### config.mk
export PLATFORM = ihp-sg13g2
export DESIGN_NAME = irq_ctrl
export DESIGN_NICKNAME = d
export VERILOG_FILES = /design/src/rtl/irq_ctrl.sv
export SDC_FILE = /design/constraint.sdc
export NUM_CORES = 1
export LEC_CHECK = 0
export BUFFER_PORTS_ARGS = -buffer_cell sg13g2_buf_2
export CAP_MARGIN = 20
export CORE_UTILIZATION = 40
export CTS_BUF_LIST = sg13g2_buf_16
export DETAILED_ROUTE_END_ITERATION = 8
export GPL_TIMING_DRIVEN = 0
export PLACE_DENSITY = 0.95
export SYNTH_ARGS = -nofsm -noshare
export SYNTH_HDL_FRONTEND = slang
export SYNTH_SLANG_ARGS = --single-unit
### constraint.sdc
create_clock -name clk -period 3.1 [get_ports clk]
set_clock_uncertainty 0.2 [all_clocks]
set_input_delay 0.31 -clock clk [delete_from_list [all_inputs] [get_ports clk]]
set_output_delay 0.31 -clock clk [all_outputs]
set_load 0.005 [all_outputs]
### src/rtl/irq_ctrl.sv
// irq_ctrl: six-source interrupt controller with software mask, fixed
// lowest-index-first priority, request/acknowledge handshake to the CPU and
// end-of-interrupt (EOI) release of the in-service source.
//
// Optional feature macro: IRQC_EDGE_EN
//   defined   - sources are rising-edge detected into a sticky PEND register
//               (write-1-to-clear, cleared for the winner at the ack edge)
//   undefined - PEND is the live intr_in level, no storage
//
// Handshake: irq_req is high from the edge that enters REQ until the edge that
// samples irq_ack=1; irq_id is stable for that whole span and through SERVICE.
// irq_ack outside REQ and EOI writes outside SERVICE have no effect.
//
// Ports
//   clk      in   system clock, rising edge
//   clr      in   asynchronous active-low reset
//   addr     in   [31:0] bus byte address, window BASE..BASE+0xF
//   WD       in   [31:0] bus write data
//   WE       in   bus write enable (only acts inside the window)
//   RD       out  [31:0] combinational read data, 0 outside the window
//   intr_in  in   [N_SRC-1:0] interrupt sources, active-high
//   irq_req  out  interrupt request to CPU
//   irq_id   out  [2:0] requested / in-service source index
//   irq_ack  in   single-cycle CPU acknowledge
//
// Register map (addr[3:2]): 0 MASK (RW), 1 PEND (R, W1C in edge mode),
//   2 VEC (R: bit31 = in service, bits[2:0] = irq_id), 3 EOI (W, reads 0)
module irq_ctrl #(
   parameter int          N_SRC = 6,
   parameter logic [31:0] BASE  = 32'h00007F20
) (
   input  logic             clk,
   input  logic             clr,
   input  logic [31:0]      addr,
   input  logic [31:0]      WD,
   input  logic             WE,
   output logic [31:0]      RD,
   input  logic [N_SRC-1:0] intr_in,
   output logic             irq_req,
   output logic [2:0]       irq_id,
   input  logic             irq_ack
);

   localparam logic [1:0] REG_MASK = 2'd0;
   localparam logic [1:0] REG_PEND = 2'd1;
   localparam logic [1:0] REG_VEC  = 2'd2;
   localparam logic [1:0] REG_EOI  = 2'd3;

   typedef enum logic [1:0] {
      ST_IDLE    = 2'd0,
      ST_REQ     = 2'd1,
      ST_SERVICE = 2'd2
   } state_e;

   state_e           state_q;
   logic             irq_req_q;
   logic [2:0]       irq_id_q;
   logic [N_SRC-1:0] mask_q, mask_d;
   logic [N_SRC-1:0] pend;
   logic [N_SRC-1:0] elig;
   logic [2:0]       winner;
   logic             in_win, wr_en, eoi_wr;
   logic [1:0]       sel;

   assign in_win = (addr[31:4] == BASE[31:4]);
   assign sel    = addr[3:2];
   assign wr_en  = WE & in_win;
   assign eoi_wr = wr_en && (sel == REG_EOI);

   // Byte-lane bits and unused data bits are not decoded.
   logic unused_bits;
   assign unused_bits = ^{addr[1:0], WD[31:N_SRC]};

   // ---------------- Mask register ----------------
   assign mask_d = (wr_en && sel == REG_MASK) ? WD[N_SRC-1:0] : mask_q;

   always_ff @(posedge clk or negedge clr) begin
      if (!clr) mask_q <= '0;
      else      mask_q <= mask_d;
   end

   // ---------------- Pending sources ----------------
`ifdef IRQC_EDGE_EN
   logic [N_SRC-1:0] intr_prev_q;
   logic [N_SRC-1:0] pend_q, pend_d;
   logic [N_SRC-1:0] pend_set, pend_clr;

   always_comb begin
      pend_set = intr_in & ~intr_prev_q;
      pend_clr = (wr_en && sel == REG_PEND) ? WD[N_SRC-1:0] : '0;
      // The acknowledged source is consumed at the ack edge.
      for (int i = 0; i < N_SRC; i++) begin
         if (state_q == ST_REQ && irq_ack && irq_id_q == 3'(i)) pend_clr[i] = 1'b1;
      end
      // A fresh rising edge beats a simultaneous clear of the same bit.
      pend_d = (pend_q & ~pend_clr) | pend_set;
   end

   always_ff @(posedge clk or negedge clr) begin
      if (!clr) begin
         intr_prev_q <= '0;
         pend_q      <= '0;
      end else begin
         intr_prev_q <= intr_in;
         pend_q      <= pend_d;
      end
   end

   assign pend = pend_q;
`else
   assign pend = intr_in;
`endif

   assign elig = pend & mask_q;

   // Lowest set index wins: scan downward so the last hit is the lowest.
   always_comb begin
      winner = 3'd0;
      for (int i = N_SRC - 1; i >= 0; i--) begin
         if (elig[i]) winner = 3'(i);
      end
   end

   // ---------------- Handshake FSM ----------------
   always_ff @(posedge clk or negedge clr) begin
      if (!clr) begin
         state_q   <= ST_IDLE;
         irq_req_q <= 1'b0;
         irq_id_q  <= 3'd0;
      end else begin
         case (state_q)
            ST_IDLE: begin
               if (elig != '0) begin
                  state_q   <= ST_REQ;
                  irq_req_q <= 1'b1;
                  irq_id_q  <= winner;
               end
            end
            ST_REQ: begin
               // Ack takes precedence over a withdrawal in the same cycle.
               if (irq_ack) begin
                  state_q   <= ST_SERVICE;
                  irq_req_q <= 1'b0;
               end else if (!elig[irq_id_q]) begin
                  state_q   <= ST_IDLE;
                  irq_req_q <= 1'b0;
               end
            end
            ST_SERVICE: begin
               if (eoi_wr) state_q <= ST_IDLE;
            end
            default: begin
               state_q   <= ST_IDLE;
               irq_req_q <= 1'b0;
            end
         endcase
      end
   end

   assign irq_req = irq_req_q;
   assign irq_id  = irq_id_q;

   // ---------------- Read mux ----------------
   always_comb begin
      RD = 32'd0;
      if (in_win) begin
         case (sel)
            REG_MASK: RD[N_SRC-1:0] = mask_q;
            REG_PEND: RD[N_SRC-1:0] = pend;
            REG_VEC:  RD = {(state_q == ST_SERVICE), 28'd0, irq_id_q};
            default:  RD = 32'd0;
         endcase
      end
   end

endmodule

==> Yosys cells after proc, flatten, opt, wreduce, memory -nomap -nowiden <==
Index checks and enable logic that the tools add are counted.
Widths: inputs -> output; s select.
{ "word_totals": {"regBits": 12, "word_cells": 45} }
{ "op_classes": {"n_lt_le_gt_ge": 1, "n_eq_ne": 9, "mux": 20, "n_bitwise": 3, "reduce_logical": 8} }
{ "op_table": {"columns": ["operator", "count"], "rows": [
  ["$mux 32", 1],
  ["$eq 28x11->1 const B", 1],
  ["$mux 26", 1],
  ["$mux 3", 6],
  ["$pmux 6 s3", 1],
  ["$mux 2", 4],
  ["$and 6x6->6", 1],
  ["$eq 2x2->1 const B", 3],
  ["$pmux 2 s3", 1],
  ["$reduce_and 3->1", 2],
  ["$reduce_bool 6->1", 1],
  ["$eq 2x1->1 const B", 2],
  ["$logic_not 2->1", 2],
  ["$lt 3x4->1 const B", 1],
  ["$mux 1", 4],
  ["$ne 2x2->1 const B", 2],
  ["$bmux 1 s3", 1],
  ["$ne 3x3->1 const B", 1],
  ["$pmux 1 s3", 1],
  ["$logic_and 1x1->1", 2],
  ["$reduce_and 2->1", 1],
  ["$and 1x1->1", 1],
  ["$not 1->1", 1]
]} }

==> Depth between registers and ports, before layout <==
Gate-level depths: netlist of run 1.
{ "logic_depth": {"ltp_word": 7, "mapped_depth": 6, "mapped_depth_nobuf": 5} }

==> Least setup slack after synthesis of run 1 <==
No wires, ideal clock.
{ "synth_path": {"path_kind": "input to register", "startpoint": "input addr[15]", "endpoint": "register mask_q[0]", "arrival_ps": 1325, "t_required_ps": 2778, "slack_ps": 1453, "path_stages": 6, "n_path_buf": 1, "cell_sequence": "or4_1 -> nor4_2 -> nand4_1 -> buf_4 -> nor4_2 -> mux2_1"} }
{ "synth_between": {"elab_chain_len": 3} }
{ "synth_lines": {"columns": ["element", "line", "text"], "rows": [
  ["start: declaration", "34", "input logic [31:0] addr,"],
  ["$eq 28x11->1", "65", "assign in_win = (addr[31:4] == BASE[31:4]);"],
  ["$and 1x1->1", "67", "assign wr_en = WE & in_win;"],
  ["$logic_and 1x1->1", "75", "assign mask_d = (wr_en && sel == REG_MASK) ? WD[N_SRC-1:0] : mask_q;"],
  ["end signal: assignment", "79", "else mask_q <= mask_d;"],
  ["end: declaration", "58", "logic [N_SRC-1:0] mask_q, mask_d;"]
]} }
No other way between the ends.
A chain may end at the register's enable or synchronous reset.

==> Final worst setup path of run 1 <==
{ "layout_path": {"startpoint": "input addr[4]", "endpoint": "output RD[3]"} }
{ "layout_between": {"elab_chain_len": 2} }
{ "layout_lines": {"columns": ["element", "line", "text"], "rows": [
  ["$eq 28x11->1", "65", null],
  ["$mux 32", "166", "if (in_win) begin"],
  ["end: declaration", "37", "output logic [31:0] RD,"]
]} }
No other way between the ends.

==> summary.md, run 1 <==
| Metric | Value |
|---|---|
| Outcome | `finished, final reports clean` |
| Crit share post-route | `between 50% and 60%` |
| Commonest cells in the synthesized netlist | `buf_1, nand2_1, dfrbpq_1` |
| Fraction of final layout cells sized beyond drive strength 1 | `~30%` |
| Routed Metal4 length | `approximately 54 um` |
| Postcts setup bufs | `0` |
| Number of global-route vias before repair | `just under 1000` |
| Final ANT Viol Nets | `0` |
| Crit path time final | `approximately 1.8 ns` |
| Worst Hold Depth | `2` |
| Clk network pwr share | `between 40% and 50%` |
| Slew @ Worst Pin | `roughly 0.4 ns` |
| Tapcells | `0` |
| Rows | `16` |
| Via count | `roughly 940` |
| Yosys top cell by area | `dfrbpq_1` |
| P_int | `approximately 370 uW` |
| Die height | `approximately 100 um` |
| R2R Path Start | `mask_q[0]$_DFFE_PN0P_` |
| Placed cell area | `about 2400 sq um` |
| WP data arrival | `1.25 ns` |
| CP delay by family, top | `simple AND/OR/NAND/NOR gates` |
| VDD IR max | `around 3 mV` |
| Metal3 wire length | `between 1500 and 2000 um` |
| Bufs and invs on worst path | `3` |
| Post-CTS resize count | `0` |
| Final WL | `around 4400 um` |
| Final setup TNS | `0 ns` |
| Reg-to-reg setup timing slack | `roughly 1.9 ns` |
| Pin count of the biggest net entering global routing | `9` |
| RSZ-0062 raised after global routing | `false` |
| DRT Pass-1 Iters | `4` |
| IO Pins | `110` |
| Yosys Warn Count | `1` |
| Final Cell Area | `between 2000 and 3000 sq um` |
| Sequential-to-total area share from yosys stat | `~35%` |
| Reg clk slew, reported paths | `roughly 0.02 ns` |
| Final GP Congestion | `0.5317` |
| Slowest cell delay on critical path | `around 0.21 ns` |
| LEAKAGE | `between 90 and 100 nW` |
| Reg2reg end | `irq_id[0]$_DFFE_PN0P_` |
| Worst setup EP type | `output pin` |
| Netlist cell types | `24` |
| Clock buffer depth | `2` |
| Antenna Cells | `0` |
| Initial Util | `43.09%` |
| Sw Pwr | `around 60 uW` |
| Grt total ovfl | `0` |
| Port bufs | `between 50 and 60` |
| Hold worst-path end | `irq_req$_DFFE_PN0P_` |
| Sw frac | `approximately 14%` |
| Post-place setup slack | `1.264 ns` |
| CTS tree | `done` |
| Critical path type | `in2out` |
| Max cap viols | `0` |
| Cell count after synthesis | `about 120` |
| CP startpoint kind | `input port` |
| Max-fanout violation count | `0` |
| Pwr dens | `170.4 nW/um^2` |
| DPL Wire Length | `roughly 4000 um` |
| Slowest cell on crit path | `or4_1` |
| Synthesized cell area | `1664 sq um` |
| Post-synth top area share | `between 30% and 40%` |
| Final setup vio count | `0` |
| Total GRT Usage | `under 10%` |
| Worst-skew pair later-pin latency | `roughly 0.12 ns` |
| Clk root buf | `buf_16` |
| CP required | `around 2.6 ns` |
| Die area | `just under 10000 sq um` |
| First-pass GRT wire length | `~6400 um` |
| Slew HR | `between 80 and 90%` |
| Most numerous cell in the Yosys netlist | `buf_1` |
| Wl on Metal2 | `about 2600 um` |
| Die X | `~100 um` |
| Count of pins over their slew limit | `0` |
| Top cells by area, synth | `dfrbpq_1, buf_1, mux2_1` |
| Hold path startpoint | `irq_req$_DFFE_PN0P_` |
| Final WS setup | `about 1.3 ns` |
| Hold Path Class | `reg2reg` |
| CP cell instances | `buf_2 -> or4_1 -> nor4_2 -> nand4_1 -> buf_4 -> nand2b_1 -> nor2_1 -> buf_2` |
| Gate power share | `a little under a tenth` |
| Post-synth top flop | `dfrbpq_1` |
| Max frequency | `between 0.5 and 0.6 GHz` |
| Vias/cell | `~4.5` |
| CTS Sinks | `12` |
| Reg2reg path depth | `5` |
| Initial antenna violation count | `0` |
| Total power | `around 430 uW` |
| CTS hold repair buffers | `0` |
| Sequential fraction of design power | `a little under half` |
| H-tree depth | `1` |
| # DRC | `0` |
| Mapped Avg Cell Area | `13.75 sq um` |
| Critical Path Most Common Cell | `buf_2` |
| CTS buffer count | `3` |
| Nets | `between 200 and 300` |
| Drt first-iter violations | `55` |
| Crit-path max FO | `7` |
| Wirelength per Cell | `21.09 um` |
| Final Hold Violating Endpoints | `0` |
| Register bit count reported by yosys | `12` |
| Layout area overhead | `50.49%` |
| Placeable Area | `roughly 3900 sq um` |
cells by family (layout without fill, tap and decap cells):
family,count (synthesis),after routing,synth area share (%)
buf+inv,31,93,13.52
flops,12,12,35.34
compound gates,20,20,12.09
simple gates,47,47,26.50
other cells,1,25,0.4363
mux,10,10,12.11
layout by cell type (no fill, tap or decap), drive strengths merged, types with 4 or more instances in the layout:
cell | netlist | final
buf | 27 | 89
tielo | 1 | 25
nand2 | 13 | 13
dfrbpq | 12 | 12
mux2 | 9 | 9
nor2 | 8 | 8
o21ai | 8 | 8
a22oi | 6 | 6
nor4 | 6 | 6
nand2b | 5 | 5
inv | 4 | 4
a21oi | 4 | 4
power by group through the flow:
stage | Combinational (mW) | Clock (mW) | Sequential, mW
4_1_cts | 0.0391 | 0.184 | 0.204
3_3_place_gp | 0.0374 | 0 | 0.206
6_report | 0.0410 | 0.181 | 0.204
2_1_floorplan | 0.0151 | 0 | 0.206
3_5_place_dp | 0.0390 | 0 | 0.206
5_1_grt | 0.0462 | 0.190 | 0.204
cell type report:
type,count,area [sq um]
Fill cell,221,1357
Multi-Input combinational cell,77,843.7
Sequential cell,12,587.9
Timing Repair Buffer,59,529.8
Buffer,27,203.2
Tie cell,25,181.4
Clock buffer,3,136.1
Inverter,4,21.77
flip-flops by register name, indices dropped and copies added, names as in the netlist:
register / count
irq_id: 3
irq_req: 1
mask_q: 6
state_q: 2
worst max path at each step:
stage	cells after the start	to	start	slack (ns)
2_1_floorplan	6	mask_q[0]$_DFFE_PN0P_	addr[15]	1.45
3_3_place_gp	7	mask_q[0]$_DFFE_PN0P_	addr[4]	1.28
3_5_place_dp	7	mask_q[1]$_DFFE_PN0P_	addr[4]	1.26
4_1_cts	8	RD[3]	addr[4]	1.33
5_1_grt	8	RD[3]	addr[4]	1.26
6_report	8	RD[3]	addr[4]	1.34
through the flow:
stage          hold WS, ns  instances  util (%)
4_1_cts             0.1127        207     64.85
5_1_grt             0.1452        207     64.85
2_1_floorplan      0.09484        145         -
3_3_place_gp        0.1016        201     60.76
6_report            0.1163        207     64.85
3_5_place_dp        0.1058        204     61.33
tightest hold or removal path, delay by kind of cell (launching register included):
kind | cells | cell delay [ns]
AND/OR/NAND/NOR | 1 | 0.05
flip-flops | 1 | 0.18
AO/OA/AOI/OAI | 1 | 0.05
per-layer routing:
layer   vias up  GRT usage [%]  share of wire, %
Metal1      561              -                 -
Metal4        0        0.05051               1.2
Metal2      364          16.62                60
Metal5        -              0                 0
Metal3       12          8.775                39
No activity file was read; power rests on OpenSTA's default activity.
==> run 2, diff against run 1 <==
--- a/config.mk
+++ b/config.mk
@@ -5,13 +5,15 @@
 export SDC_FILE = /design/constraint.sdc
 export NUM_CORES = 1
 export LEC_CHECK = 0
+export ABC_AREA = 1
 export BUFFER_PORTS_ARGS = -buffer_cell sg13g2_buf_2
 export CAP_MARGIN = 20
-export CORE_UTILIZATION = 40
+export CORE_ASPECT_RATIO = 1.2
+export CORE_UTILIZATION = 36
 export CTS_BUF_LIST = sg13g2_buf_16
 export DETAILED_ROUTE_END_ITERATION = 8
 export GPL_TIMING_DRIVEN = 0
-export PLACE_DENSITY = 0.95
+export PLACE_DENSITY = 0.89
 export SYNTH_ARGS = -nofsm -noshare
 export SYNTH_HDL_FRONTEND = slang
 export SYNTH_SLANG_ARGS = --single-unit
==> constraint.sdc (replaced) <==
create_clock -name clk -period 1.6 [get_ports clk]
set_clock_uncertainty 0.2 [all_clocks]
set_input_delay 0.16 -clock clk [delete_from_list [all_inputs] [get_ports clk]]
set_output_delay 0.16 -clock clk [all_outputs]
set_load 0.005 [all_outputs]
==> summary.md, run 2 <==
| Metric | Value |
|---|---|
| Top cells by area, synth | `dfrbpq_1, nand2_1, buf_1` |
| FILL cells | `295 (+33%)` |
| Max frequency | `roughly 0.75 GHz` |
| Critical path type | `in2out` |
| Yosys top cell by area | `dfrbpq_1` |
| Total GRT Usage | `6.114% (about the same)` |
| Synthesized cell area | `1896 sq um (+14%)` |
| Crit-path max FO | `7 (unchanged)` |
| Via count | `1206 (+29%)` |
| Initial Util | `38.14% (-5.0 points)` |
| Placeable Area | `4971 sq um (+29%)` |
| Initial antenna violation count | `0 (unchanged)` |
| CTS Sinks | `12 (unchanged)` |
| Netlist cell types | `22 (-8.3%)` |
| Mapped Avg Cell Area | `11.29 sq um (-18%)` |
| Final GP Congestion | `0.5387 (+1.3%)` |
| Final Hold Violating Endpoints | `0 (unchanged)` |
| CP startpoint kind | `input port` |
| # DRC | `0 (unchanged)` |
| Die height | `114.5 um (+15%)` |
| CP cell instances | `buf_2 -> nor2_2 -> nand2_1 -> nor3_1 -> nor2b_1 -> inv_1 -> nor4_1 -> buf_2` |
| Final WL | `5118 um (+17%)` |
| Post-synth top flop | `dfrbpq_1` |
| R2R Path Start | `mask_q[3]$_DFFE_PN0P_` |
| Post-place setup slack | `0.1687 ns (-1.095 ns)` |
| Count of pins over their slew limit | `0 (unchanged)` |
| Tapcells | `0 (unchanged)` |
| Post-synth top area share | `31.01% (-4.3 points)` |
| Complex-gate fraction of the synthesized area | `11.28% (-0.81 points)` |
| H-tree depth | `1 (unchanged)` |
| Final setup vio count | `0 (unchanged)` |
| Slew HR | `90.79% (+6.4 points)` |
| Reg clk slew, reported paths | `0.02 ns (about the same)` |
| End point of the critical path | `RD[31]` |
| Die X | `101.3 um (+1.8%)` |
| Pwr dens | `414.7 nW/um^2 (+140%)` |
| Worst Setup SP | `addr[16]` |
| Commonest non-fill, non-tap cell in the layout | `buf_2` |
| Wl on Metal2 | `3094 um (+18%)` |
| Reg2reg path depth | `9 (+4)` |
| Slew @ Worst Pin | `0.2310 ns (-0.1602 ns)` |
| Simple-gate portion of the synthesized area | `40.58% (+14 points)` |
| WP data arrival | `0.97 ns (-0.28 ns)` |
| Crit path time final | `between 1 and 1.5 ns` |
| Largest family of logic cells by synthesized area | `simple AND/OR/NAND/NOR gates` |
| DPL Wire Length | `4494 um (+13%)` |
| Final ANT Viol Nets | `0 (unchanged)` |
| Hold Path Class | `in2reg` |
| Final WS setup | `0.2717 ns (-1.068 ns)` |
| Metal3 wire length | `1851 um (+9.3%)` |
| Commonest non-fill, non-tap cells in the layout | `buf_2, nand2_1, buf_1, tielo, inv_1` |
| Wirelength per Cell | `19.84 um (-5.9%)` |
| Sequential-to-total area share from yosys stat | `31.01% (-4.3 points)` |
| IO Pins | `110 (unchanged)` |
| RSZ-0062 raised after global routing | `false` |
| Reg2reg end | `state_q[1]$_DFFE_PN0P_` |
| Routed Metal4 length | `172 um (+220%)` |
| Die area | `11590 sq um (+17%)` |
| Slowest cell delay on critical path | `0.14 ns (-0.07 ns)` |
| Critical Path Most Common Cell | `buf_2` |
| DRT Pass-1 Iters | `4 (unchanged)` |
| Worst setup EP type | `output pin` |
| Max-fanout violation count | `0 (unchanged)` |
| CTS buffer count | `3 (unchanged)` |
| Grt total ovfl | `0 (unchanged)` |
| Number of global-route vias before repair | `1185 (+21%)` |
| Final setup TNS | `0 ns (unchanged)` |
| Yosys Warn Count | `1 (unchanged)` |
| Max cap viols | `0 (unchanged)` |
| Most numerous cell in the Yosys netlist | `nand2_1` |
| Outcome | `finished, final reports clean` |
| Xor/xnor share of the synthesized area | `0% (unchanged)` |
| Commonest cells in the synthesized netlist | `nand2_1, buf_1, inv_1` |
| Slowest cell on crit path | `nor4_1` |
| Drt first-iter violations | `61 (+11%)` |
| Post-synthesis mux area share | `0% (-12 points)` |
| Nets | `334 (+18%)` |
| Antenna Cells | `0 (unchanged)` |
| Max FFs per register | `6 (unchanged)` |
| Top reg by flops | `mask_q` |
| CTS tree | `done` |
| CP required | `1.24 ns (-1.35 ns)` |
| Worst-skew pair later-pin latency | `0.12 ns (about the same)` |
| Rows | `20 (+4)` |
| Pin count of the biggest net entering global routing | `9 (unchanged)` |
| Crit share post-route | `between 80% and 90%` |
| Vias/cell | `4.674 (+3.3%)` |
| LEAKAGE | `152.3 nW (+55%)` |
| First-pass GRT wire length | `7646 um (+19%)` |
| Cell count after synthesis | `168 (+39%)` |
| Clock buffer depth | `2 (unchanged)` |
| Register bit count reported by yosys | `12 (unchanged)` |
| VDD IR max | `2.201 mV (-24%)` |
| Fraction of final layout cells sized beyond drive strength 1 | `32.95% (+3.0 points)` |
| Reg-to-reg setup timing slack | `0.42 ns (-1.49 ns)` |
| Clk root buf | `buf_16` |
| Port bufs | `56 (unchanged)` |
| Layout area overhead | `47.75%` |
[run 2: cell count changes in the layout (fill, tap and decap cells not counted), sizes merged, moves of 2 or more]
cell         before  now
nor4              6    1
a21oi             4    6
mux2              9    0
nand2b            5    3
and2              2    0
nand3             1   13
inv               4   20
or4               2    0
o21ai             8   10
nor2              8   23
dlygate4sd3       0    4
nand2            13   39
[run 2: worst min path at each step]
stage,startpoint,end,cells past startpoint
2_1_floorplan,WD[0],mask_q[0]$_DFFE_PN0P_,2
3_3_place_gp,irq_req$_DFFE_PN0P_,irq_req$_DFFE_PN0P_,2
3_5_place_dp,irq_req$_DFFE_PN0P_,irq_req$_DFFE_PN0P_,2
4_1_cts,WD[2],mask_q[2]$_DFFE_PN0P_,3
5_1_grt,WD[2],mask_q[2]$_DFFE_PN0P_,3
6_report,WD[2],mask_q[2]$_DFFE_PN0P_,3
[run 2: cells by family after synthesis]
group | Yosys count
AOI/OAI and AO/OA | 22
and+or+nand+nor | 87
buffers and inverters | 46
other | 1
DFF | 12
[run 2: what timing repair did]
item | 4_1_cts | 5_1_grt
hold buffers | 4 | 0
endpoints found under the hold margin | 4 | 0
resized for setup | 0 | 0
setup buffers | 0 | 0
[run 2: where the power goes]
group          total [mW]  internal, mW  switching [mW]
sequential          0.517         0.478          0.0392
clock               0.359         0.273          0.0866
combinational       0.285         0.132           0.153
total                1.16         0.883           0.279
[run 2: layer usage]
layer,part of all wire [%],track usage [%]
Metal5,0,0
Metal2,60,18.93
Metal4,3.4,0.1339
Metal3,36,7.450
[run 2: through the flow]
step | total power [mW] | hold WS [ns] | area, sq um | utilization, % | instances
2_1_floorplan | 0.6775 | 0.05267 | 2070 | - | 192
3_3_place_gp | 0.7866 | 0.07831 | 2578 | 51.86 | 248
3_5_place_dp | 0.7938 | 0.07978 | 2600 | 52.30 | 251
4_1_cts | 1.161 | 0.00007555 | 2801 | 56.35 | 258
5_1_grt | 1.222 | 0.01141 | 2801 | 56.35 | 258
6_report | 1.162 | 0.002211 | 2801 | 56.35 | 258
[run 2: layout make-up]
type | count | area (sq um) | area share (%)
clock buffer | 3 | 136.1 | 4.858
inverter | 20 | 112.5 | 4.016
multi-input combinational | 109 | 983.4 | 35.10
tie | 25 | 181.4 | 6.477
sequential | 12 | 587.9 | 20.98
timing repair buffer | 63 | 595.1 | 21.24
buffer | 26 | 205.0 | 7.319
[run 2: worst max-delay path: cells and delay by family]
| kind | cells | cell delay [ns] |
|---|---|---|
| simple gates | 5 | 0.49 |
| buf+inv | 3 | 0.31 |
==> run 3, diff against run 2 <==
--- a/config.mk
+++ b/config.mk
@@ -5,11 +5,11 @@
 export SDC_FILE = /design/constraint.sdc
 export NUM_CORES = 1
 export LEC_CHECK = 0
-export ABC_AREA = 1
+export ABC_AREA = 0
 export BUFFER_PORTS_ARGS = -buffer_cell sg13g2_buf_2
 export CAP_MARGIN = 20
 export CORE_ASPECT_RATIO = 1.2
-export CORE_UTILIZATION = 36
+export CORE_UTILIZATION = 34
 export CTS_BUF_LIST = sg13g2_buf_16
 export DETAILED_ROUTE_END_ITERATION = 8
 export GPL_TIMING_DRIVEN = 0
==> constraint.sdc (replaced) <==
create_clock -name clk -period 1.1 [get_ports clk]
set_clock_uncertainty 0.2 [all_clocks]
set_input_delay 0.11 -clock clk [delete_from_list [all_inputs] [get_ports clk]]
set_output_delay 0.11 -clock clk [all_outputs]
set_load 0.005 [all_outputs]
==> summary.md, run 3 (synthesis results as in run 1) <==
| Metric | Value |
|---|---|
| Port bufs | `56 (unchanged)` |
| Commonest non-fill, non-tap cells in the layout | `buf_2, buf_1, tielo, nand2_1, mux2_1` |
| Top reg by flops | `mask_q` |
| Crit share post-route | `123.3%` |
| IO Pins | `110 (unchanged)` |
| Clock buffer depth | `2 (unchanged)` |
| Pin count of the biggest net entering global routing | `9 (unchanged)` |
| WHS | `0.06559 ns (+0.06338 ns)` |
| Count of pins over their slew limit | `0 (unchanged)` |
| Max frequency | `between 0.7 and 0.8 GHz` |
| CTS Sinks | `12 (unchanged)` |
| Sw Pwr | `174.3 uW (-37%)` |
| Reg-to-reg setup timing slack | `-0.08 ns (-0.50 ns)` |
| Clk network pwr share | `41.7% (+11 points)` |
| Critical path type | `in2reg` |
| Gate power share | `11.4% (-13 points)` |
| DRT Pass-1 Iters | `4 (unchanged)` |
| FILL cells | `241 (-18%)` |
| Initial antenna violation count | `0 (unchanged)` |
| Drt first-iter violations | `98 (+61%)` |
| CP startpoint kind | `input port` |
| Max FFs per register | `6 (unchanged)` |
| Final WL | `5301 um (+3.6%)` |
| R2R Path Start | `mask_q[3]$_DFFE_PN0P_` |
| Hold worst-path end | `irq_id[0]$_DFFE_PN0P_` |
| WP data arrival | `1.16 ns (+0.19 ns)` |
| Placeable Area | `4551 sq um (-8.5%)` |
| CTS buffer count | `3 (unchanged)` |
| Final ANT Viol Nets | `0 (unchanged)` |
| Slew @ Worst Pin | `0.2108 ns (-0.02019 ns)` |
| Worst setup EP type | `flop` |
| Slew HR | `91.59% (+0.81 points)` |
| Worst Hold Depth | `3 (unchanged)` |
| Die X | `98.86 um (-2.4%)` |
| First-pass GRT wire length | `7639 um (about the same)` |
| Layout area overhead | `72.41%` |
| Nets | `308 (-7.8%)` |
| CTS tree | `done` |
| Clk root buf | `buf_16` |
| Rows | `19 (-5.0%)` |
| H-tree depth | `1 (unchanged)` |
| Grt total ovfl | `0 (unchanged)` |
| VDD IR max | `3.524 mV (+60%)` |
| Die height | `111.6 um (-2.5%)` |
| Max-fanout violation count | `0 (unchanged)` |
| Number of global-route vias before repair | `1146 (-3.3%)` |
| Reg2reg path depth | `7 (-2)` |
| Final GP Congestion | `0.5114 (-5.1%)` |
| Via count | `1165 (-3.4%)` |
| Pwr dens | `427.8 nW/um^2 (+3.2%)` |
| Max cap viols | `0 (unchanged)` |
| RSZ-0062 raised after global routing | `true` |
| Antenna Cells | `0 (unchanged)` |
| Failing checks | `setup timing` |
| LEAKAGE | `125.6 nW (-18%)` |
| CP required | `0.90 ns (-0.34 ns)` |
| Fin cells | `232 (-10%)` |
| Outcome | `finished with violations` |
| Crit-path max FO | `6 (-1)` |
| Final Hold Violating Endpoints | `0 (unchanged)` |
| Vias/cell | `5.022 (+7.4%)` |
| P_int | `1.053 mW (+19%)` |
| Total power | `1.227 mW (+5.6%)` |
| Commonest non-fill, non-tap cell in the layout | `buf_2` |
| Wirelength per Cell | `22.85 um (+15%)` |
| DPL Wire Length | `4171 um (-7.2%)` |
| Final WS setup | `-0.2562 ns (-0.5280 ns)` |
| Util after Layout | `63.04% (+6.7 points)` |
| Worst-skew pair later-pin latency | `0.12 ns (about the same)` |
| Sw frac | `14.20% (-9.8 points)` |
| Reg2reg end | `irq_id[0]$_DFFE_PN0P_` |
| Fraction of final layout cells sized beyond drive strength 1 | `35.78% (+2.8 points)` |
| Hold Path Class | `in2reg` |
| Reg clk slew, reported paths | `0.02 ns (about the same)` |
| Total GRT Usage | `6.489% (+0.37 points)` |
| Placed cell count | `204 (-19%)` |
| Tapcells | `0 (unchanged)` |
| Sequential fraction of design power | `47.0% (+2.5 points)` |
| Hold path startpoint | `intr_in[0]` |
| # DRC | `0 (unchanged)` |
| Final setup TNS | `-3.538 ns (-3.538 ns)` |
| Final setup vio count | `17 (+17)` |
| Die area | `11040 sq um (-4.8%)` |
| Crit path time final | `around 1.4 ns` |
| Initial Util | `36.56% (-1.6 points)` |
==> run 3: repair_timing <==
| item | CTS | global route |
|---|---|---|
| resized for setup | 8 | 13 |
| hold endpoints to repair | 7 | 0 |
| pin swaps | 10 | 10 |
| setup buffers | 13 | 6 |
| hold buffers | 7 | 0 |
| cloned | 0 | 0 |
| endpoints found under the setup margin | 17 | 18 |
==> run 3: stage by stage <==
step	worst slack, ns	instance area (sq um)
finish	-0.2562	2869
global route	-0.3482	2869
CTS	-0.2747	2772
detailed placement	-0.5578	2368
global placement	-0.5238	2346
floorplan	-0.3468	1838
==> run 3: worst max-delay path by stage <==
stage | endpoint | cells after the start | from
final | mask_q[3]$_DFFE_PN0P_ | 8 | addr[21]
after global routing | RD[3] | 8 | addr[21]
after CTS | mask_q[3]$_DFFE_PN0P_ | 8 | addr[21]
after detailed placement | mask_q[1]$_DFFE_PN0P_ | 7 | addr[4]
after global placement | mask_q[1]$_DFFE_PN0P_ | 7 | addr[4]
after floorplan | mask_q[0]$_DFFE_PN0P_ | 6 | addr[15]
==> run 3: critical path: stages <==
cell and delay [ns]:
buf_8 0.06, or4_1 0.21, nor4_2 0.15, nand4_1 0.12, buf_4 0.12, nor4_2 0.12, buf_8 0.12, mux2_1 0.16
==> run 3: final cells by class <==
type / instances / area [sq um] / share of cell area (%)
tie: 25 / 181.4 / 6.325
buffer: 27 / 203.2 / 7.084
clock buffer: 3 / 136.1 / 4.744
sequential: 12 / 596.9 / 20.81
timing repair buffer: 84 / 823.7 / 28.72
inverter: 4 / 21.77 / 0.7590
multi-input combinational: 77 / 905.4 / 31.56
==> run 3: power groups by stage <==
stage,logic (mW),clock network (mW),registers [mW]
after global placement,0.106,0,0.579
after floorplan,0.0427,0,0.580
after CTS,0.130,0.520,0.576
after detailed placement,0.111,0,0.579
after global routing,0.154,0.536,0.576
final,0.140,0.511,0.576
==> run 3: routing by layer <==
| layer | GRT usage [%] | wire length (um) | vias to the layer above |
|---|---|---|---|
| Metal2 | 18.03 | 3071 | 512 |
| Metal1 | - | - | 610 |
| Metal3 | 8.952 | 2035 | 43 |
| Metal5 | 0 | 0 | - |
| Metal4 | 0 | 194 | 0 |
